Note: the PDK is modified. The flow below ran on ASAP7 with modified .lib files, in which the cells' delays, pin capacitances and power were randomly rescaled. The results are therefore not those of the original ASAP7. The other PDK files (.lef, .gds, wire RC) are unchanged.

[config.mk]
export PLATFORM = asap7
export DESIGN_NAME = rf_multiport
export DESIGN_NICKNAME = d
export VERILOG_FILES = /design/src/rtl/rf_multiport.sv
export SDC_FILE = /design/constraint.sdc
export NUM_CORES = 1
export LEC_CHECK = 0
export ABC_AREA = 1
export BC_NLDM_LIB_FILES = /design/modified/asap7sc7p5t_AO_RVT_FF_nldm_211120.lib /design/modified/asap7sc7p5t_INVBUF_RVT_FF_nldm_220122.lib /design/modified/asap7sc7p5t_OA_RVT_FF_nldm_211120.lib /design/modified/asap7sc7p5t_SIMPLE_RVT_FF_nldm_211120.lib /design/modified/asap7sc7p5t_SEQ_RVT_FF_nldm_220123.lib
export BUFFER_PORTS_ARGS = -buffer_cell BUFx4_ASAP7_75t_R
export CAP_MARGIN = 40
export CORE_UTILIZATION = 43
export CORNER = BC
export DETAILED_ROUTE_END_ITERATION = 7
export SYNTH_ARGS = -nofsm -noshare
export SYNTH_HDL_FRONTEND = slang
export SYNTH_SLANG_ARGS = --single-unit
export TNS_END_PERCENT = 10
[constraint.sdc]
# times in ps, capacitances in fF
create_clock -name clk -period 290 [get_ports clk]
set_input_delay 58 -clock clk [delete_from_list [all_inputs] [get_ports clk]]
set_output_delay 58 -clock clk [all_outputs]
set_load 3 [all_outputs]
[src/rtl/rf_multiport.sv]
// rf_multiport: DW x 2^AW register file for the decode stage.
//
// NRD combinational read ports behind registered read addresses, one write
// port staged for a cycle before it reaches the array, staged-write bypass, a
// read-address hold for pipeline stalls, and a hardware clear sequencer that
// zeroes the array after every reset.
//
// Optional feature macro: RF_SHADOW_BANK_EN adds a second (interrupt-shadow)
// bank selected by bank_sel for both reads and writes.
//
// Ports:
//   clk       clock, all state changes on the rising edge
//   rst       asynchronous active-high reset; restarts the clear sequence
//   wr_data   write data (DW)
//   wr_addr   write address (AW)
//   wr_en     write request, sampled every edge, ignored while clearing
//   rd_addr   packed read addresses, port k at [k*AW +: AW]
//   rd_hold   keep the read-address registers (stall)
//   bank_sel  bank for reads and writes (RF_SHADOW_BANK_EN only)
//   rd_data   packed read data, port k at [k*DW +: DW]
//   clr_busy  clear sequencer active; reads return 0 while high
module rf_multiport #(
  parameter int unsigned DW       = 32,
  parameter int unsigned AW       = 5,
  parameter int unsigned NRD      = 2,
  parameter bit          ZERO_REG = 1'b1
) (
  input  logic              clk,
  input  logic              rst,
  input  logic [DW-1:0]     wr_data,
  input  logic [AW-1:0]     wr_addr,
  input  logic              wr_en,
  input  logic [NRD*AW-1:0] rd_addr,
  input  logic              rd_hold,
`ifdef RF_SHADOW_BANK_EN
  input  logic              bank_sel,
`endif
  output logic [NRD*DW-1:0] rd_data,
  output logic              clr_busy
);

  localparam int unsigned DEPTH = 1 << AW;

`ifdef RF_SHADOW_BANK_EN
  localparam int unsigned NBANK = 2;
  localparam int unsigned IW    = AW + 1;
`else
  localparam int unsigned NBANK = 1;
  localparam int unsigned IW    = AW;
`endif

  typedef enum logic {StClear, StRun} state_e;

  state_e state_q, state_d;
  logic [AW-1:0] cnt_q, cnt_d;

  // Write staging stage.
  logic          s_en_q, s_en_d;
  logic [AW-1:0] s_addr_q;
  logic [DW-1:0] s_data_q;

  // Read-address registers, packed like rd_addr.
  logic [NRD*AW-1:0] r_addr_q;

`ifdef RF_SHADOW_BANK_EN
  logic s_bank_q;
  logic r_bank_q;
`endif

  // Bank b, address a lives at index {b, a}.
  logic [DW-1:0] mem [NBANK*DEPTH];

  logic [IW-1:0] w_idx;
  logic [IW-1:0] clr_idx;
  logic          s_zero;

  assign clr_busy = (state_q == StClear);

  // ---------------------------------------------------------------------------
  // Clear sequencer
  // ---------------------------------------------------------------------------
  always_comb begin
    state_d = state_q;
    cnt_d   = cnt_q;
    unique case (state_q)
      StClear: begin
        // Explicit terminal compare: leave after entry DEPTH-1 is written.
        if (cnt_q == AW'(DEPTH - 1)) begin
          state_d = StRun;
          cnt_d   = '0;
        end else begin
          cnt_d = cnt_q + AW'(1);
        end
      end
      StRun:   state_d = StRun;
      default: state_d = StClear;
    endcase
  end

  // Write requests are dropped while the array is being cleared.
  assign s_en_d = wr_en & (state_q == StRun);

  always_ff @(posedge clk or posedge rst) begin
    if (rst) begin
      state_q  <= StClear;
      cnt_q    <= '0;
      s_en_q   <= 1'b0;
      s_addr_q <= '0;
      s_data_q <= '0;
      r_addr_q <= '0;
`ifdef RF_SHADOW_BANK_EN
      s_bank_q <= 1'b0;
      r_bank_q <= 1'b0;
`endif
    end else begin
      state_q  <= state_d;
      cnt_q    <= cnt_d;
      s_en_q   <= s_en_d;
      s_addr_q <= wr_addr;
      s_data_q <= wr_data;
`ifdef RF_SHADOW_BANK_EN
      s_bank_q <= bank_sel;
`endif
      if (!rd_hold) begin
        r_addr_q <= rd_addr;
`ifdef RF_SHADOW_BANK_EN
        r_bank_q <= bank_sel;
`endif
      end
    end
  end

  // ---------------------------------------------------------------------------
  // Array write: clear sequencer has priority, otherwise commit the staged write
  // ---------------------------------------------------------------------------
`ifdef RF_SHADOW_BANK_EN
  assign w_idx   = {s_bank_q, s_addr_q};
  assign clr_idx = {1'b0, cnt_q};
`else
  assign w_idx   = s_addr_q;
  assign clr_idx = cnt_q;
`endif

  assign s_zero = ZERO_REG && (s_addr_q == '0);

  // No reset on the storage itself; the clear sequencer zeroes it instead.
  always_ff @(posedge clk) begin
    if (state_q == StClear) begin
      mem[clr_idx] <= '0;
`ifdef RF_SHADOW_BANK_EN
      mem[{1'b1, cnt_q}] <= '0;
`endif
    end else if (s_en_q && !s_zero) begin
      mem[w_idx] <= s_data_q;
    end
  end

  // ---------------------------------------------------------------------------
  // Read ports: clear > zero register > staged-write bypass > array
  // ---------------------------------------------------------------------------
  for (genvar k = 0; k < NRD; k++) begin : g_rd
    logic [AW-1:0] ra;
    logic [IW-1:0] ri;
    logic          hit;
    logic [DW-1:0] rd;

    assign ra = r_addr_q[k*AW +: AW];

`ifdef RF_SHADOW_BANK_EN
    assign ri  = {r_bank_q, ra};
    assign hit = s_en_q && (s_addr_q == ra) && (s_bank_q == r_bank_q);
`else
    assign ri  = ra;
    assign hit = s_en_q && (s_addr_q == ra);
`endif

    always_comb begin
      rd = mem[ri];
      if (clr_busy) begin
        rd = '0;
      end else if (ZERO_REG && (ra == '0)) begin
        rd = '0;
      end else if (hit) begin
        rd = s_data_q;
      end
    end

    assign rd_data[k*DW +: DW] = rd;
  end

endmodule

[asap7_excerpts/config.mk]
# Some lines of asap7/config.mk
# A value set with ?= is a default, which the design's own settings replace.
export DONT_USE_CELLS          = *x1p*_ASAP7* *xp*_ASAP7*
export DONT_USE_CELLS          += SDF* ICG*
export IO_PLACER_H             ?= M4
export IO_PLACER_V             ?= M5
export PLACE_DENSITY ?= 0.60
export MIN_ROUTING_LAYER       ?= M2
export MIN_CLK_ROUTING_LAYER   ?= M4
export MAX_ROUTING_LAYER       ?= M7
[asap7_excerpts/tech.lef]
# Some lines of asap7/lef/asap7_tech_1x_201209.lef
LAYER M2
  TYPE ROUTING ;
  DIRECTION HORIZONTAL ;
  WIDTH 0.018 ;
  PITCH 0.045 0.036 ;
END M2
LAYER M3
  TYPE ROUTING ;
  DIRECTION VERTICAL ;
  PITCH 0.036 ;
  WIDTH 0.018 ;
END M3
LAYER M4
  TYPE ROUTING ;
  DIRECTION HORIZONTAL ;
  PITCH 0.048 ;
  WIDTH 0.024 ;
END M4
LAYER M5
  TYPE ROUTING ;
  DIRECTION VERTICAL ;
  PITCH 0.048 ;
  WIDTH 0.024 ;
END M5
LAYER M6
  TYPE ROUTING ;
  DIRECTION HORIZONTAL ;
  PITCH 0.064 ;
  WIDTH 0.032 ;
END M6
LAYER M7
  TYPE ROUTING ;
  DIRECTION VERTICAL ;
  PITCH 0.064 ;
  WIDTH 0.032 ;
  TYPE ROUTING ;
  DIRECTION VERTICAL ;
END M7
# Some lines of asap7/lef/asap7sc7p5t_28_R_1x_220121a.lef
SITE asap7sc7p5t
  CLASS CORE ;
  SIZE 0.054 BY 0.270 ;
END asap7sc7p5t
[asap7_excerpts/setRC.tcl]
# Some lines of asap7/setRC.tcl
# Resistance in kohm and capacitance in fF, per um of wire. Final timing uses extracted values instead.
set_layer_rc -layer M2 -resistance 4.62311E-02 -capacitance 1.84542E-01
set_layer_rc -layer M3 -resistance 3.63251E-02 -capacitance 1.53955E-01
set_layer_rc -layer M4 -resistance 2.03083E-02 -capacitance 1.89434E-01
set_layer_rc -layer M5 -resistance 1.93005E-02 -capacitance 1.71593E-01
set_layer_rc -layer M6 -resistance 1.18619E-02 -capacitance 1.76146E-01
set_layer_rc -layer M7 -resistance 1.25311E-02 -capacitance 1.47030E-01
set_wire_rc -signal -resistance 3.23151E-02 -capacitance 1.73323E-01
set_wire_rc -clock -resistance 5.13971E-02 -capacitance 1.44549E-01
[asap7_excerpts/modified/cells.lib]
/* Modified .lib (not the original ASAP7 values) */
/* An excerpt, not the whole library; the values are the modified ones that the flow read. Cells:
   for some kinds of gate, the type with the most instances after synthesis of the first run. It
   also covers part of the worst setup path after synthesis of the first run. Some of that path's
   arcs have their delay table, with only the index points near the path's slews and loads. The
   other tables are samples, cut to their first index points. Units and nominal conditions, the same
   in each file, are given once. Everything else is left out. */
/* /design/modified/asap7sc7p5t_AO_RVT_FF_nldm_211120.lib (modified) */
library (asap7sc7p5t_AO_RVT_FF_nldm_211120) {
  delay_model : table_lookup;
  capacitive_load_unit (1,ff);
  leakage_power_unit : "1pW";
  time_unit : "1ps";
  voltage_unit : "1V";
  input_threshold_pct_fall : 50;
  input_threshold_pct_rise : 50;
  nom_voltage : 0.77;
  output_threshold_pct_fall : 50;
  output_threshold_pct_rise : 50;
  slew_lower_threshold_pct_fall : 10;
  slew_lower_threshold_pct_rise : 10;
  slew_upper_threshold_pct_fall : 90;
  slew_upper_threshold_pct_rise : 90;
  lu_table_template (delay_template_7x7_x1) {
    variable_1 : input_net_transition;
    variable_2 : total_output_net_capacitance;
  }
  cell (AOI21x1_ASAP7_75t_R) {
    area : 0.11664;
    leakage_power () {
      value : 84.0243;
    }
    pin (Y) {
      direction : output;
      function : "(!A1 * !B) + (!A2 * !B)";
      timing () {
        related_pin : "A1";
        timing_sense : negative_unate;
        timing_type : combinational;
        cell_rise (delay_template_7x7_x1) {
          index_1 ("5, 10, 20");
          index_2 ("0.36, 0.72, 1.44");
          values ( \
            "6.14718, 7.2145, 9.24811", \
            "7.1156, 8.30213, 10.371", \
            "8.44055, 9.80678, 12.246" \
          );
        }
      }
    }
    pin (A1) {
      direction : input;
      capacitance : 1.68611;
      rise_capacitance : 1.66366;
      fall_capacitance : 1.68611;
    }
    pin (A2) {
      direction : input;
      capacitance : 1.48209;
      rise_capacitance : 1.48082;
      fall_capacitance : 1.48209;
    }
    pin (B) {
      direction : input;
      capacitance : 1.6886;
      rise_capacitance : 1.6886;
      fall_capacitance : 1.68522;
    }
  }
}
/* /design/modified/asap7sc7p5t_INVBUF_RVT_FF_nldm_220122.lib (modified) */
library (asap7sc7p5t_INVBUF_RVT_FF_nldm_211120) {
  lu_table_template (delay_template_7x7_x1) {
    variable_1 : input_net_transition;
    variable_2 : total_output_net_capacitance;
  }
  cell (BUFx2_ASAP7_75t_R) {
    area : 0.0729;
    leakage_power () {
      value : 42.6195;
    }
    pin (Y) {
      direction : output;
      function : "A";
      timing () {
        related_pin : "A";
        timing_sense : positive_unate;
        timing_type : combinational;
        cell_rise (delay_template_7x7_x1) {
          index_1 ("5, 10, 20, 40, 80");
          index_2 ("5.76, 11.52, 23.04");
          values ( \
            "13.8578, 19.445, 30.4285", \
            "14.9656, 20.5518, 31.5323", \
            "16.9152, 22.5006, 33.4889", \
            "19.6493, 25.288, 36.2811", \
            "23.259, 28.8559, 39.9159" \
          );
        }
      }
    }
    pin (A) {
      direction : input;
      capacitance : 0.582812;
      rise_capacitance : 0.582812;
      fall_capacitance : 0.582473;
    }
  }
  cell (INVx1_ASAP7_75t_R) {
    area : 0.04374;
    leakage_power () {
      value : 19.2436;
    }
    pin (Y) {
      direction : output;
      function : "!A";
      timing () {
        related_pin : "A";
        timing_sense : negative_unate;
        timing_type : combinational;
        cell_rise (delay_template_7x7_x1) {
          index_1 ("10, 20, 40");
          index_2 ("0.72, 1.44");
          values ( \
            "7.60503, 10.0883", \
            "9.98929, 13.2878", \
            "13.32, 17.6941" \
          );
        }
      }
    }
    pin (A) {
      direction : input;
      capacitance : 0.799948;
      rise_capacitance : 0.799903;
      fall_capacitance : 0.799948;
    }
  }
}
/* /design/modified/asap7sc7p5t_OA_RVT_FF_nldm_211120.lib (modified) */
library (asap7sc7p5t_OA_RVT_FF_nldm_211120) {
  lu_table_template (delay_template_7x7_x1) {
    variable_1 : input_net_transition;
    variable_2 : total_output_net_capacitance;
  }
  power_lut_template (power_template_7x7_x1) {
    variable_1 : input_transition_time;
    variable_2 : total_output_net_capacitance;
  }
  cell (OAI21x1_ASAP7_75t_R) {
    area : 0.11664;
    leakage_power () {
      value : 75.0912;
    }
    pin (Y) {
      direction : output;
      function : "(!A1 * !A2) + (!B)";
      timing () {
        related_pin : "A2";
        timing_sense : negative_unate;
        timing_type : combinational;
        cell_fall (delay_template_7x7_x1) {
          index_1 ("20, 40");
          index_2 ("0.72, 1.44, 2.88");
          values ( \
            "5.52127, 6.70177, 8.82163", \
            "6.71114, 8.16941, 10.6779" \
          );
        }
      }
      internal_power () {
        related_pin : "B";
        when : "(!A1 * A2)";
        rise_power (power_template_7x7_x1) {
          index_1 ("5, 10, 20");
          index_2 ("0.72, 1.44, 2.88");
          values ( \
            "0.753196, 0.76776, 0.788016", \
            "0.735748, 0.744536, 0.763105", \
            "0.735956, 0.742626, 0.749574" \
          );
        }
      }
    }
    pin (A1) {
      direction : input;
      capacitance : 1.82164;
      rise_capacitance : 1.82164;
      fall_capacitance : 1.80063;
    }
    pin (A2) {
      direction : input;
      capacitance : 1.58601;
      rise_capacitance : 1.58409;
      fall_capacitance : 1.58601;
    }
    pin (B) {
      direction : input;
      capacitance : 2.02697;
      rise_capacitance : 2.02606;
      fall_capacitance : 2.02697;
    }
  }
}
/* /design/modified/asap7sc7p5t_SIMPLE_RVT_FF_nldm_211120.lib (modified) */
library (asap7sc7p5t_SIMPLE_RVT_FF_nldm_250407) {
  lu_table_template (delay_template_7x7) {
    variable_1 : input_net_transition;
    variable_2 : total_output_net_capacitance;
  }
  power_lut_template (power_template_7x7) {
    variable_1 : input_transition_time;
    variable_2 : total_output_net_capacitance;
  }
  cell (AND2x2_ASAP7_75t_R) {
    area : 0.08748;
    pin (Y) {
      direction : output;
      function : "(A * B)";
      timing () {
        related_pin : "A";
        timing_sense : positive_unate;
        timing_type : combinational;
        cell_rise (delay_template_7x7) {
          index_1 ("5, 10");
          index_2 ("2.88, 5.76");
          values ( \
            "13.0492, 16.3401", \
            "13.791, 17.0776" \
          );
        }
      }
    }
    pin (A) {
      direction : input;
      capacitance : 0.735185;
      rise_capacitance : 0.735185;
      fall_capacitance : 0.720507;
    }
    pin (B) {
      direction : input;
      capacitance : 0.750114;
      rise_capacitance : 0.748981;
      fall_capacitance : 0.750114;
    }
  }
  cell (AND3x1_ASAP7_75t_R) {
    area : 0.08748;
    cell_leakage_power : 61.903;
    leakage_power () {
      value : 61.903;
    }
    pin (Y) {
      direction : output;
      function : "(A * B * C)";
    }
    pin (A) {
      direction : input;
      capacitance : 0.849319;
      rise_capacitance : 0.848149;
      fall_capacitance : 0.849319;
    }
    pin (B) {
      direction : input;
      capacitance : 0.796181;
      rise_capacitance : 0.796181;
      fall_capacitance : 0.781659;
    }
    pin (C) {
      direction : input;
      capacitance : 0.839042;
      rise_capacitance : 0.839042;
      fall_capacitance : 0.823521;
    }
  }
  cell (NAND2x1_ASAP7_75t_R) {
    area : 0.08748;
    cell_leakage_power : 59.8787;
    leakage_power () {
      value : 59.8787;
    }
    pin (Y) {
      direction : output;
      function : "(!A) + (!B)";
      timing () {
        related_pin : "A";
        timing_sense : negative_unate;
        timing_type : combinational;
        cell_rise (delay_template_7x7) {
          index_1 ("5, 10, 20");
          index_2 ("0.72, 1.44, 2.88");
          values ( \
            "6.04885, 7.61062, 10.6465", \
            "7.3273, 8.8984, 11.9549", \
            "9.58955, 11.4589, 14.6359" \
          );
        }
      }
      internal_power () {
        related_pin : "B";
        rise_power (power_template_7x7) {
          index_1 ("5, 10");
          index_2 ("0.72, 1.44");
          values ( \
            "0.481725, 0.526681", \
            "0.439362, 0.478366" \
          );
        }
      }
    }
    pin (A) {
      direction : input;
      capacitance : 1.38109;
      rise_capacitance : 1.38109;
      fall_capacitance : 1.338;
    }
    pin (B) {
      direction : input;
      capacitance : 1.3831;
      rise_capacitance : 1.38104;
      fall_capacitance : 1.3831;
    }
  }
  cell (NOR2x1_ASAP7_75t_R) {
    area : 0.08748;
    cell_leakage_power : 32.111;
    leakage_power () {
      value : 32.111;
    }
    pin (Y) {
      direction : output;
      function : "(!A * !B)";
      timing () {
        related_pin : "B";
        timing_sense : negative_unate;
        timing_type : combinational;
        cell_fall (delay_template_7x7) {
          index_1 ("5, 10");
          index_2 ("1.44, 2.88");
          values ( \
            "7.58798, 11.061", \
            "9.07232, 12.5792" \
          );
        }
      }
    }
    pin (A) {
      direction : input;
      capacitance : 1.04586;
      rise_capacitance : 1.01064;
      fall_capacitance : 1.04586;
    }
    pin (B) {
      direction : input;
      capacitance : 1.06002;
      rise_capacitance : 1.06002;
      fall_capacitance : 1.05814;
    }
  }
  cell (OR3x1_ASAP7_75t_R) {
    area : 0.08748;
    cell_leakage_power : 59.7015;
    leakage_power () {
      value : 59.7015;
    }
    pin (Y) {
      direction : output;
      function : "(A) + (B) + (C)";
      timing () {
        related_pin : "A";
        timing_sense : positive_unate;
        timing_type : combinational;
        cell_rise (delay_template_7x7) {
          index_1 ("5, 10, 20");
          index_2 ("0.72, 1.44, 2.88");
          values ( \
            "8.08828, 9.77354, 12.9323", \
            "9.22768, 10.9151, 14.0799", \
            "10.784, 12.4957, 15.7039" \
          );
        }
      }
    }
    pin (A) {
      direction : input;
      capacitance : 0.77136;
      rise_capacitance : 0.77136;
      fall_capacitance : 0.769911;
    }
    pin (B) {
      direction : input;
      capacitance : 0.723561;
      rise_capacitance : 0.709723;
      fall_capacitance : 0.723561;
    }
    pin (C) {
      direction : input;
      capacitance : 0.762596;
      rise_capacitance : 0.747132;
      fall_capacitance : 0.762596;
    }
  }
  cell (TIEHIx1_ASAP7_75t_R) {
    area : 0.04374;
    cell_leakage_power : 0.769713;
    leakage_power () {
      value : 0.769713;
    }
    pin (H) {
      direction : output;
      function : "1";
    }
  }
  cell (XOR2x2_ASAP7_75t_R) {
    area : 0.16038;
    cell_leakage_power : 118.29;
    leakage_power () {
      value : 118.29;
    }
    pin (Y) {
      direction : output;
      function : "(A * !B) + (!A * B)";
      timing () {
        related_pin : "A";
        timing_sense : non_unate;
        timing_type : combinational;
        cell_rise (delay_template_7x7) {
          index_1 ("5, 10");
          index_2 ("1.44, 2.88");
          values ( \
            "27.6957, 30.7953", \
            "29.4549, 32.5595" \
          );
        }
      }
    }
    pin (A) {
      direction : input;
      capacitance : 1.21491;
      rise_capacitance : 1.12084;
      fall_capacitance : 1.21491;
    }
    pin (B) {
      direction : input;
      capacitance : 1.31972;
      rise_capacitance : 1.31972;
      fall_capacitance : 1.31174;
    }
  }
}
/* /design/modified/asap7sc7p5t_SEQ_RVT_FF_nldm_220123.lib (modified) */
library (asap7sc7p5t_SEQ_RVT_FF_nldm_220123) {
  lu_table_template (delay_template_7x7) {
    variable_1 : input_net_transition;
    variable_2 : total_output_net_capacitance;
  }
  power_lut_template (passive_power_template_7x1) {
    variable_1 : input_transition_time;
  }
  cell (DFFASRHQNx1_ASAP7_75t_R) {
    area : 0.37908;
    pin (QN) {
      direction : output;
      function : "IQN";
      timing () {
        related_pin : "CLK";
        timing_sense : non_unate;
        timing_type : rising_edge;
        cell_fall (delay_template_7x7) {
          index_1 ("5, 10, 20");
          index_2 ("0.72, 1.44");
          values ( \
            "27.3918, 30.3305", \
            "28.541, 31.4834", \
            "30.6426, 33.5804" \
          );
        }
      }
    }
    pin (CLK) {
      direction : input;
      capacitance : 0.523278;
      rise_capacitance : 0.523278;
      fall_capacitance : 0.523076;
    }
    pin (D) {
      direction : input;
      capacitance : 0.648366;
      rise_capacitance : 0.648366;
      fall_capacitance : 0.645331;
    }
    pin (RESETN) {
      direction : input;
      capacitance : 0.835025;
      rise_capacitance : 0.835025;
      fall_capacitance : 0.832315;
    }
    pin (SETN) {
      direction : input;
      capacitance : 1.21104;
      rise_capacitance : 1.20859;
      fall_capacitance : 1.21104;
    }
    ff (IQN,IQNN) {
      clear : "!SETN";
      clocked_on : "CLK";
      next_state : "!D";
      preset : "!RESETN";
    }
  }
  cell (DFFHQNx1_ASAP7_75t_R) {
    area : 0.2916;
    leakage_power () {
      value : 102.475;
    }
    pin (QN) {
      direction : output;
      function : "IQN";
    }
    pin (CLK) {
      direction : input;
      capacitance : 0.54289;
      rise_capacitance : 0.538147;
      fall_capacitance : 0.54289;
      internal_power () {
        when : "(!D * !QN)";
        fall_power (passive_power_template_7x1) {
          index_1 ("5, 10");
          values ( \
            "1.03651, 1.02815" \
          );
        }
      }
    }
    pin (D) {
      direction : input;
      capacitance : 0.646204;
      rise_capacitance : 0.646204;
      fall_capacitance : 0.644026;
    }
    ff (IQN,IQNN) {
      clocked_on : "CLK";
      next_state : "!D";
    }
  }
}
# results with the modified .lib
# Yosys cells after proc, flatten, opt, wreduce, memory -nomap -nowiden
# Memories as Yosys holds them, arrays and structs flattened.
# Index checks and enable logic that the tools add are counted.
# W data, S select, Z words.
dict set report classes {
  reduce_logical 8
  shifts 0
  n_addsub 1
  div 0
  magnitude_cmp 0
  bitwise_logic 2
  n_mux 16
  eq_ne 3
  n_mul 0
}
# operator n
set op_table {}
lappend op_table {{$mux W32} 7}
lappend op_table {{$reduce_or A32 Y1} 1}
lappend op_table {{$logic_not A5 Y1} 3}
lappend op_table {{$eq A5 B5 Y1} 2}
lappend op_table {{$mux W5} 2}
lappend op_table {{$mux W1} 6}
lappend op_table {{$add A5 B1 Y5 const B} 1}
lappend op_table {{$eq A5 B5 Y1 const B} 1}
lappend op_table {{$logic_and A1 B1 Y1} 3}
lappend op_table {{$pmux W1 S2} 1}
lappend op_table {{$and A1 B1 Y1} 1}
lappend op_table {{$logic_not A1 Y1} 1}
lappend op_table {{$not A1 Y1} 1}
dict set report word_totals {
  mem_bits_rw 1024
  in_bits 51
  romBits 0
  out_inout_bits 65
  register_bits 54
  latchBits 0
  n_memories 1
  elab_cells 37
}
# name words word_bits read_ports rd_clocked_by_memory_dff write_ports line_no
set mem_list {}
lappend mem_list {mem 32 32 2 0 1 71} ;# logic [DW-1:0] mem [NBANK*DEPTH];

# Depth between registers and ports, before layout
# Gate-level depths: netlist of the first run.
dict set report logic_depth {
  ltp_word 8
  mapped_depth 12
  depth_no_buf 8
}

# Worst setup path after synthesis of the first run
# OpenSTA, ideal clock, no wires.
dict set report synth_timing {
  path_type {register to output}
  from {reg r_addr_q[5]}
  to {out rd_data[33]}
  n_path_buf 4
  path_stages_with_launch 13
  t_arrival_ps 179.8
  setup_slack_ps 52.2
  required_ps 232.0
  cell_sequence {DFFASRHQNx1 > BUFx2 > INVx1 > BUFx2 > BUFx2 > BUFx2 > OAI21x1 > OAI21x1 > NOR2x1 > OAI21x1 > NOR2x1 > OAI21x1 > AND2x2}
}
dict set report synth_via {
  elab_chain_len 5
  word_cells_on_any_way 7
  classes_between {1 x eq/ne; 3 x mux; 2 x reduce/logical; 1 x memory}
}
# item line_no
set synth_lines {}
lappend synth_lines {{start: declaration} 63} ;# logic [NRD*AW-1:0] r_addr_q;
lappend synth_lines {{start signal: assignment} 125} ;# r_addr_q <= rd_addr;
lappend synth_lines {{parallel branches: the longest is 3 deep, another holds $mem_v2 Z32 W32} n/a}
lappend synth_lines {{$mux W32 *} 181} ;# end else if (ZERO_REG && (ra == '0)) begin
lappend synth_lines {{$mux W32 *} 179} ;# if (clr_busy) begin
lappend synth_lines {{end: declaration} 38} ;# output logic [NRD*DW-1:0] rd_data,
# Mark *: on every way between the ends.

# Worst setup path after layout of the first run
dict set report layout_timing {
  from {reg r_addr_q[5]}
  to {out rd_data[58]}
}
# The elaborated chain is that of the path after synthesis.

# Use of the excerpt's cells after synthesis of the first run
# cell_type n area_um2
set synth_cells_by_type {}
lappend synth_cells_by_type {OAI21x1 3175 370.332}
lappend synth_cells_by_type {INVx1 1071 46.846}
lappend synth_cells_by_type {DFFHQNx1 1024 298.598}
lappend synth_cells_by_type {NAND2x1 906 79.257}
lappend synth_cells_by_type {NOR2x1 784 68.584}
lappend synth_cells_by_type {BUFx2 701 51.103}
lappend synth_cells_by_type {AND3x1 426 37.266}
lappend synth_cells_by_type {AND2x2 377 32.980}
lappend synth_cells_by_type {DFFASRHQNx1 54 20.470}
lappend synth_cells_by_type {XOR2x2 13 2.085}
lappend synth_cells_by_type {OR3x1 5 0.437}
lappend synth_cells_by_type {AOI21x1 1 0.117}
lappend synth_cells_by_type {TIEHIx1 1 0.044}
lappend synth_cells_by_type {{types not in the excerpt (17)} 707 78.572}
lappend synth_cells_by_type {total 9245 1086.691}

# Cell delays on the worst setup path before layout of the first run
# OpenSTA, ideal clock, no wires.
dict set report synth_launch {
  path_type {register to output}
  launch_clk_at_ps 0.0
}
# cell_type pins edges input_transition_ps fanout output_load_fF arc_delay_ps
set synth_arcs {}
lappend synth_arcs {DFFASRHQNx1 CLK->QN rise->fall 0.0 1 0.58 25.7}
lappend synth_arcs {BUFx2 A->Y fall->fall 10.1 9 6.19 15.5}
lappend synth_arcs {INVx1 A->Y fall->rise 13.2 2 1.17 10.1}
lappend synth_arcs {BUFx2 A->Y rise->rise 12.3 10 5.83 15.5}
lappend synth_arcs {BUFx2 A->Y rise->rise 14.6 10 13.01 22.9}
lappend synth_arcs {BUFx2 A->Y rise->rise 29.7 10 16.32 28.4}
lappend synth_arcs {OAI21x1 A2->Y rise->fall 36.9 1 1.59 8.2}
lappend synth_arcs {OAI21x1 A2->Y fall->rise 11.2 1 1.06 6.6}
lappend synth_arcs {NOR2x1 B->Y rise->fall 9.6 1 1.80 9.8}
lappend synth_arcs {OAI21x1 A1->Y fall->rise 13.1 1 1.06 7.2}
lappend synth_arcs {NOR2x1 B->Y rise->fall 9.0 1 1.80 9.6}
lappend synth_arcs {OAI21x1 A1->Y fall->rise 14.1 1 0.74 6.7}
lappend synth_arcs {AND2x2 A->Y rise->rise 8.1 1 3.00 13.6}
dict set report synth_path_end {
  t_arrival_ps 179.8
  required_ps 232.0
  setup_slack_ps 52.2
}

# results with the modified .lib
==> flow_summary.ini, run 1 <==
[worst_setup_path]
crit_end = rd_data[58]
crit_type = flip-flop to output pin
crit_path_max_fanout = 38
reg2reg_depth = 13
rrSetupSlack_ps = 7
crit_path_end_kind = output pin
crit_path_start = r_addr_q[5]
timing.rr.end = mem[15][12]
r2r_start = s_addr_q[3]
cp.arrival_ps = 287
critical_path_required_ps = 232
cp-start-kind = flip-flop

[sta]
post-route-period-util_pct = 119
whs_ps = 12.9
worst_slack_ps = -55.1
worst_pin_slew_ps = 218
rsz0062_at_grt = true
relSlewSlack_pct = 31.9
finalHoldViolations = 0
final.setup_skew_ps = 9.81
final_max_slew_viol_count = 0
finalWorstPathRequiredPeriod_ps = 345
max_freq_mhz = 2900
setup_viol = 64

[detailed_routing]
avgViaCountPerCell = 8.52
wl_m3_um = 17500
wl_m4_um = 4700
wire_per_inst_um = 3.47
antenna_left = 0
top_layer = M6
finalWirelength_um = 35800
drc = 0
wl_m2_um = 13000
num_vias = 87800
drt_pass1_iterations = 4
drt_iter0_drc = 1431

[final_layout]
area_delta_synth_final_pct = 12.0
final_cell_mix = 3175 x OAI21x1, 1060 x INVx1, 1024 x DFFHQNx1
fin_nets = 9758
drive_gt1_share_pct = 23.3
multi_input_area_um2 = 660
insertedDiodeCount = 0
instances_no_fill = 10300
fillers = 12700
final_common_cell = OAI21x1
register_area_um2 = 319

[cts]
clk_latency_ps = 62
cts_buffers = 61
clk_pin_slew_ps = 12
clock_sinks = 1078
cts-root-buf = BUFx16f
htreeDepth = 2
cts_buffer_depth = 3
cts_tree = built

[power_and_ir_drop]
vdd.ir_drop.worst_mv = 10.8
p_comb_share_pct = 31.0
pwr-share-clk_pct = 30.1
p_int_uw = 15700
p_switching_uw = 6380
seqPwrFrac_pct = 38.8
finalPower_uw = 22000
p_leak_uw = 0.598
power_density_nw_per_um2 = 18100
swShare_pct = 29.0

[floorplanning]
io_pins = 116
die_height_um = 52.3
fp.dieW_um = 52.3
rows = 185
coreArea_um2 = 2510
die_area_um2 = 2730
start_util_pct = 43.3

[grt]
grt_max_degree = 56
grtUsageTotal_pct = 15.2
overflow = 0
first_global_vias = 73700
grt_pass1_wl_um = 49600

[synthesis]
synth-seq-area-share_pct = 29.4
async_reset_ff_share_pct = 5.01
synth-seq-cells = 1078
synth_flop_cell = DFFHQNx1
syn_area_um2 = 1090
netlist_instances = 9245
synth_warnings = 1
synth_area_per_cell_um2 = 0.118
post_synth_num_cell_types = 30

[min_path]
hold_class = primary input to flip-flop
hold_depth = 2

[flow_run]
max_cap_viol_count = 0

[status]
violations = setup timing
outcome = complete, but fails checks

[placed_design]
place_inst = 9938
finalWeightedCongestion = 0.606
dp_slack_ps = 9.33
io_buffers = 115
dpl.hpwl_um = 24500
## metrics by stage
stage	area [um2]	TNS, ps	utilization [%]
after floorplan	1090	0	-
after global placement	1140	0	45.6
after detailed placement	1140	0	45.6
after CTS	1190	-2370	47.6
after global routing	1220	-2605	48.5
final	1220	-2077	48.5
## per-layer routing
layer	vias to the layer above	GRT usage, %
M1	30900	-
M7	-	0.0262
M3	6633	31.1
M2	49800	36.7
M4	470	3.89
M5	10	1.78
M6	0	0
## sequential cells by signal, indices dropped and copies added (netlist names)
name,flops
s_en_q,1
clr_idx,5
state_q,1
mem,1024
s_data_q,32
r_addr_q,10
s_addr_q,5
## critical path, cell delays in order, from the launching register on
cell	delay [ps]
DFFASRHQNx1	29
BUFx3	13
BUFx6f	10
BUFx4f	10
BUFx12f	11
AND2x4	29
OAI21x1	7
NOR2x1	11
OAI21x1	7
NOR2x1	10
OAI21x1	8
AND2x2	15
BUFx4f	10
## worst min-delay path by stage
| stage | start | end | slack (ps) |
|---|---|---|---|
| 6_report | rd_addr[0] | r_addr_q[0] | 13 |
| 5_1_grt | wr_data[0] | s_data_q[0] | 4 |
| 4_1_cts | wr_data[0] | s_data_q[0] | 0.08 |
| 3_5_place_dp | mem[0][27] | mem[0][27] | 30 |
| 3_3_place_gp | mem[0][14] | mem[0][14] | 29 |
| 2_1_floorplan | mem[0][14] | mem[0][14] | 29 |
## synthesized netlist by cell type (13+ instances only)
master / instances / share of area (%)
BUFx4: 16 / 0.15
AND3x1: 426 / 3.4
OA21x2: 369 / 3.5
DFFASRHQNx1: 54 / 1.9
NAND3x1: 71 / 1.0
OA211x2: 33 / 0.35
INVx1: 1071 / 4.3
OAI22x1: 32 / 0.43
NAND2x1: 906 / 7.3
AND2x2: 377 / 3.0
BUFx4f: 43 / 0.46
OAI21x1: 3175 / 34
BUFx3: 101 / 0.81
DFFHQNx1: 1024 / 27
NOR2x1: 784 / 6.3
BUFx2: 701 / 4.7
NAND2x2: 16 / 0.21
XOR2x2: 13 / 0.19
## cell families (layout without fill, tap and decap cells)
logic type	count (synthesis)	in the layout	share of synthesized area, %
buffers and inverters	1948	2407	10.6
xor gates and xnor gates	14	14	0.207
DFF	1078	1078	29.4
other	1	54	0.00403
AOI/OAI and AO/OA	3611	3611	38.3
and+or+nand+nor	2593	2593	21.5
## power by group through the flow
stage                     combinational [uW]  sequential, uW  clock [uW]
after floorplan                         5240            8760           0
after global routing                    6990            8550        6800
after CTS                               6530            8570        6640
final                                   6840            8550        6640
after global placement                  6340            8790           0
after detailed placement                6360            8790           0
## what timing repair did
action	CTS	global route
hold buffers	108	0
setup endpoints to repair	64	64
gates cloned	3	17
setup buffers	38	99
pin swaps	38	131
endpoints found under the hold margin	47	0
resized for setup	129	198
## cell type report
type,instances,area share (%)
tie cells,54,0.194
clock inverters,27,0.237
flip-flops and latches,1078,26.2
well taps,557,1.33
multi-input cells,6218,54.2
clock buffers,86,2.54
repair buffers,1222,11.4
inverters,1072,3.91
No activity file was read; power rests on OpenSTA's default activity.
==> run 2: changes to the inputs <==
--- a/config.mk
+++ b/config.mk
@@ -5,13 +5,13 @@
 export SDC_FILE = /design/constraint.sdc
 export NUM_CORES = 1
 export LEC_CHECK = 0
-export ABC_AREA = 1
 export BC_NLDM_LIB_FILES = /design/modified/asap7sc7p5t_AO_RVT_FF_nldm_211120.lib /design/modified/asap7sc7p5t_INVBUF_RVT_FF_nldm_220122.lib /design/modified/asap7sc7p5t_OA_RVT_FF_nldm_211120.lib /design/modified/asap7sc7p5t_SIMPLE_RVT_FF_nldm_211120.lib /design/modified/asap7sc7p5t_SEQ_RVT_FF_nldm_220123.lib
 export BUFFER_PORTS_ARGS = -buffer_cell BUFx4_ASAP7_75t_R
 export CAP_MARGIN = 40
 export CORE_UTILIZATION = 43
 export CORNER = BC
 export DETAILED_ROUTE_END_ITERATION = 7
+export MAX_ROUTING_LAYER = M5
 export SYNTH_ARGS = -nofsm -noshare
 export SYNTH_HDL_FRONTEND = slang
 export SYNTH_SLANG_ARGS = --single-unit
# results with the modified .lib
==> run 2 against run 1 <==
The flow still finishes with violations (setup timing); register-to-register slack lost 2 ps; synthesized cell count shrank 22%; die area shrank 17%; sequential cell count is the same; core utilization shrank 0.60 points; largest cell class unchanged; count of clock-buffer cells in the layout shrank 3.
==> flow_summary.ini, run 2 <==
[final_layout]
fillers = 10100
largest_reg_flops = 1024
multi_input_area_um2 = 502
design_area_um2 = 990
insertedDiodeCount = 0
fin_nets = 7493
final_common_cell = NAND2x1
regMostFlops = mem
area_delta_synth_final_pct = 10.5
final_cell_mix = 1261 x NAND2x1, 1024 x DFFHQNx1, 787 x OA21x2
drive_gt1_share_pct = 39.7
reg_top3 = mem x1024, s_data_q x32, r_addr_q x10
register_area_um2 = 319
fin_util_pct = 47.9

[cts]
cts-root-buf = BUFx16f
clock_sinks = 1078
cts_tree = built
cts_buffers = 58
clk_latency_ps = 63
cts_buffer_depth = 3
clk_pin_slew_ps = 17
htreeDepth = 2

[synthesis]
netlist_instances = 7251
synth_most_common_cell = NAND2x1
synth.area.top_cells = DFFHQNx1 33%, NAND2x1 12%, OA211x2 9.1%
synth_top_area_share_pct = 33.3
synth-seq-cells = 1078
async_reset_ff_share_pct = 5.01
synth_top_cell_by_area = DFFHQNx1
synth_flop_cell = DFFHQNx1
synth-seq-area-share_pct = 35.6
synth_area_per_cell_um2 = 0.124
synth_common_cells = 1261 x NAND2x1, 1024 x DFFHQNx1, 787 x OA21x2
syn_area_um2 = 896
synth_warnings = 1
post_synth_num_cell_types = 40

[sta]
post-route-period-util_pct = 118
whs_ps = 9.43
relSlewSlack_pct = 55.1
finalHoldViolations = 0
final_max_slew_viol_count = 0
worst_pin_slew_ps = 144
setup_viol = 64
rsz0062_at_grt = true
finalWorstPathRequiredPeriod_ps = 342
worst_slack_ps = -51.7
final.setup_skew_ps = 10.6
max_freq_mhz = 2930
fin_setup_tns_ps = -2416

[floorplanning]
rows = 168
die_area_um2 = 2270
fp.dieW_um = 47.7
io_pins = 116
start_util_pct = 43.4
coreArea_um2 = 2070
die_height_um = 47.7

[grt]
grt_pass1_wl_um = 40200
grt_max_degree = 58
grtUsageTotal_pct = 19.2
overflow = 0
first_global_vias = 58200

[worst_setup_path]
crit_type = flip-flop to output pin
crit_path_max_fanout = 38
rrSetupSlack_ps = 5
cp-start-kind = flip-flop
cp.arrival_ps = 284
critical_path_required_ps = 232
crit_path_end_kind = output pin

[power_and_ir_drop]
power_density_nw_per_um2 = 22100
swShare_pct = 24.0
pwr-share-clk_pct = 29.0
vdd.ir_drop.worst_mv = 8.65
p_comb_share_pct = 28.2
p_switching_uw = 5250
seqPwrFrac_pct = 42.8
p_int_uw = 16600
p_leak_uw = 0.515

[detailed_routing]
wire_per_inst_um = 3.71
drc = 0
drt_iter0_drc = 1667
antenna_left = 0
finalWirelength_um = 29400
num_vias = 72600
drt_pass1_iterations = 4
avgViaCountPerCell = 9.17

[placed_design]
finalWeightedCongestion = 0.678
io_buffers = 115
place_area_um2 = 921
dp_slack_ps = -8.13
dpl.hpwl_um = 18600

[status]
outcome = complete, but fails checks
violations = setup timing

[min_path]
hold_class = primary input to flip-flop

[flow_run]
max_cap_viol_count = 0
==> run 2: changes by cell type after synthesis, sizes merged, moves of 364 or more <==
cell   change
AO21     +748
INV      -683
AND3     -390
OA211    +670
OA21     +418
NOR2     -364
OAI21   -3148
==> run 2: repair_timing <==
item	4_1_cts	5_1_grt
hold buffers	60	0
pin swaps	91	93
endpoints found under the setup margin	64	64
setup buffers	61	75
resized for setup	202	152
cloned	9	12
hold endpoints to repair	37	0
==> run 2: layout make-up <==
type | instances | share of cell area [%]
multi-input cells | 5025 | 50.7
flip-flops and latches | 1078 | 32.2
repair buffers | 836 | 10.6
clock buffers | 83 | 3.01
inverters | 389 | 1.78
well taps | 421 | 1.24
tie cells | 54 | 0.239
clock inverters | 25 | 0.206
==> run 2: logic make-up (layout without fill, tap and decap cells) <==
group                  count (synthesis)  count (layout)  synth area share, %
flip-flops                          1078            1078                 35.6
XOR/XNOR                              10              10                0.179
AND/OR/NAND/NOR                     2386            2386                 23.5
other                                  1              54              0.00488
AO/OA/AOI/OAI                       2629            2629                 32.1
buffers and inverters               1147            1333                 8.61
==> run 2: metrics by stage <==
step	power (uW)	cells
floorplan	14300	7304
global placement	15200	7589
detailed placement	15200	7589
CTS	21600	7827
global route	22100	7911
finish	21800	7911
==> run 2: final timing paths <==
path,startpoint,to,depth (start not counted)
hold reg to reg,mem[0][21],mem[0][21],1
setup / recovery,r_addr_q[1],rd_data[26],9
min in group asynchronous,rst,s_data_q[9],2
hold / removal,rd_addr[5],r_addr_q[5],2
setup reg to reg,s_addr_q[3],mem[31][16],7
max in group asynchronous,rst,s_data_q[3],3
==> run 2: worst max-delay path, stage by stage, from the launching register on <==
cell and delay [ps]:
DFFASRHQNx1 33, BUFx3 13, BUFx12f 9, BUFx10 14
OA211x2 35, OA21x2 12, OA33x2 20, AO21x1 20
OA21x2 14, BUFx4 14
==> run 2: layer usage <==
| metal | GRT usage (%) | up-vias | wire, um |
|---|---|---|---|
| M2 | 37.5 | 41300 | 11400 |
| M6 | - | 0 | 0 |
| M5 | 1.56 | 0 | 459 |
| M3 | 29.4 | 5720 | 13800 |
| M4 | 3.05 | 357 | 3790 |
| M1 | - | 25200 | - |
| M7 | - | - | 0 |
==> run 2: power groups by stage <==
stage | sequential (uW) | combinational, uW | clock (uW)
3_5_place_dp | 9570 | 5650 | 0
2_1_floorplan | 9510 | 4770 | 0
5_1_grt | 9360 | 6290 | 6500
6_report | 9340 | 6170 | 6340
3_3_place_gp | 9570 | 5640 | 0
4_1_cts | 9350 | 5920 | 6340
==> run 3: changes to the inputs <==
==> constraint.sdc (replaced) <==
# times in ps, capacitances in fF
create_clock -name clk -period 290 [get_ports clk]
set_input_delay 29 -clock clk [delete_from_list [all_inputs] [get_ports clk]]
set_output_delay 29 -clock clk [all_outputs]
set_load 3 [all_outputs]
# results with the modified .lib
==> run 3 against run 2 <==
The run still ends with setup timing unresolved; critical endpoint is now rd_data[30]; cell area rose by 0.82%; total power rose by 0.93%; fmax rose by 7.1%; clock skew fell by 2.3 ps; largest cell class unchanged.
==> flow_summary.ini, run 3 (same netlist as run 2, synthesis figures left out) <==
[status]
outcome = complete, but fails checks
violations = setup timing

[cts]
cts_tree = built
cts_buffers = 59
htreeDepth = 2
cts_buffer_depth = 3
clock_sinks = 1078
clk_latency_ps = 60
clk_pin_slew_ps = 11
cts-root-buf = BUFx16f

[sta]
worst_slack_ps = -29.1
relSlewSlack_pct = 48.2
finalHoldViolations = 0
final_max_slew_viol_count = 0
post-route-period-util_pct = 110
worst_pin_slew_ps = 166
final.setup_skew_ps = 8.37
setup_viol = 63
finalWorstPathRequiredPeriod_ps = 319
rsz0062_at_grt = true
max_freq_mhz = 3130

[grt]
m2_usage_pct = 37.7
overflow = 0
use_m3_pct = 30.2
grt_max_degree = 68
use_m4_pct = 3.21
first_global_vias = 59200
grtUsageTotal_pct = 19.5
grt_pass1_wl_um = 40800
busiest_layer = M2

[detailed_routing]
wl_m2_um = 11400
wl_m4_um = 3830
num_vias = 73400
drt_pass1_iterations = 4
avgViaCountPerCell = 9.10
drt_iter0_drc = 1700
drc = 0
wire_per_inst_um = 3.70
finalWirelength_um = 29900
antenna_left = 0
wl_m3_um = 14100

[floorplanning]
start_util_pct = 43.4
io_pins = 116
coreArea_um2 = 2070
die_height_um = 47.7
rows = 168
fp.dieW_um = 47.7
die_area_um2 = 2270

[power_and_ir_drop]
power_density_nw_per_um2 = 22100
p_leak_uw = 0.516
vdd.ir_drop.worst_mv = 9.96

[final_layout]
drive_gt1_share_pct = 40.9
fin_nets = 7643
fin_util_pct = 48.3
final_cell_mix = 1261 x NAND2x1, 1024 x DFFHQNx1, 787 x OA21x2
fillers = 10100
multi_input_area_um2 = 503
final_common_cell = NAND2x1
register_area_um2 = 319
insertedDiodeCount = 0
area_delta_synth_final_pct = 11.4
design_area_um2 = 998
reg_top3 = mem x1024, s_data_q x32, r_addr_q x10
largest_reg_flops = 1024
regMostFlops = mem

[placed_design]
dpl.hpwl_um = 18400
finalWeightedCongestion = 0.659
io_buffers = 115
place_area_um2 = 913
dp_slack_ps = 25.8

[worst_setup_path]
critPathBufInv = 5
cpPeakStageDelay_ps = 35
crit_chain = BUFx3 > BUFx3 > BUFx6f > BUFx12f > OA21x2 > OA33x2 > AO21x1 > OA21x2 > BUFx4
critical_path_required_ps = 261
crit_type = flip-flop to output pin
cp_top_family = buffers and inverters
crit_slowest_cell = DFFASRHQNx1
crit_path_max_fanout = 36
cp.arrival_ps = 290
crit_path_end_kind = output pin
cp-start-kind = flip-flop

[min_path]
hold_class = primary input to flip-flop

[flow_run]
max_cap_viol_count = 0
-- run 3: final timing paths --
check / startpoint / end / slack [ps] / cells past startpoint
min: rd_addr[0] / r_addr_q[0] / 11 / 5
max in group asynchronous: rst / clr_idx[2] / 219 / 4
max: r_addr_q[2] / rd_data[30] / -29 / 9
min reg2reg: mem[0][21] / mem[0][21] / 32 / 1
min in group asynchronous: rst / r_addr_q[3] / 15 / 3
max reg2reg: s_addr_q[4] / mem[5][5] / 20 / 7
-- run 3: layout make-up --
class | count | share of cell area (%)
clock inverters | 26 | 0.197
tie cells | 54 | 0.237
repair buffers | 985 | 11.2
multi-input cells | 5025 | 50.3
clock buffers | 84 | 3.09
well taps | 421 | 1.23
flip-flops and latches | 1078 | 32.0
inverters | 389 | 1.76
-- run 3: per-layer routing --
layer	up-vias	part of all wire, %
M7	-	0
M6	0	0
M5	0	1.5
M4	360	13
M3	5762	47
M2	41800	38
M1	25500	-
-- run 3: per-stage QoR --
step / hold WS, ps / cells / power (uW) / setup TNS, ps
final: 11.4 / 8062 / 22000 / -829
after global routing: 6.65 / 8062 / 22300 / -1204
after CTS: 0.0172 / 7967 / 21800 / -738
after detailed placement: 31.9 / 7527 / 15100 / 0
after global placement: 31.8 / 7527 / 15100 / 0
after floorplan: 21.5 / 7304 / 14300 / 0
-- run 3: power breakdown --
group / total [uW] / switching [uW] / internal [uW]
clock network: 6510 / 2250 / 4260
logic: 6190 / 2510 / 3680
registers: 9350 / 542 / 8810
total: 22000 / 5300 / 16700
-- run 3: worst min-delay path, cell delays in order --
cell	delay [ps]
BUFx2	9
BUFx4	12
BUFx2	9
OA21x2	11
BUFx2	9
-- run 3: timing repair --
item | in CTS | in global routing
setup buffers | 64 | 81
hold endpoints to repair | 50 | 0
pin swaps | 75 | 85
cloned | 25 | 14
hold buffers | 241 | 0
endpoints found under the setup margin | 64 | 64
gates resized for setup | 269 | 102
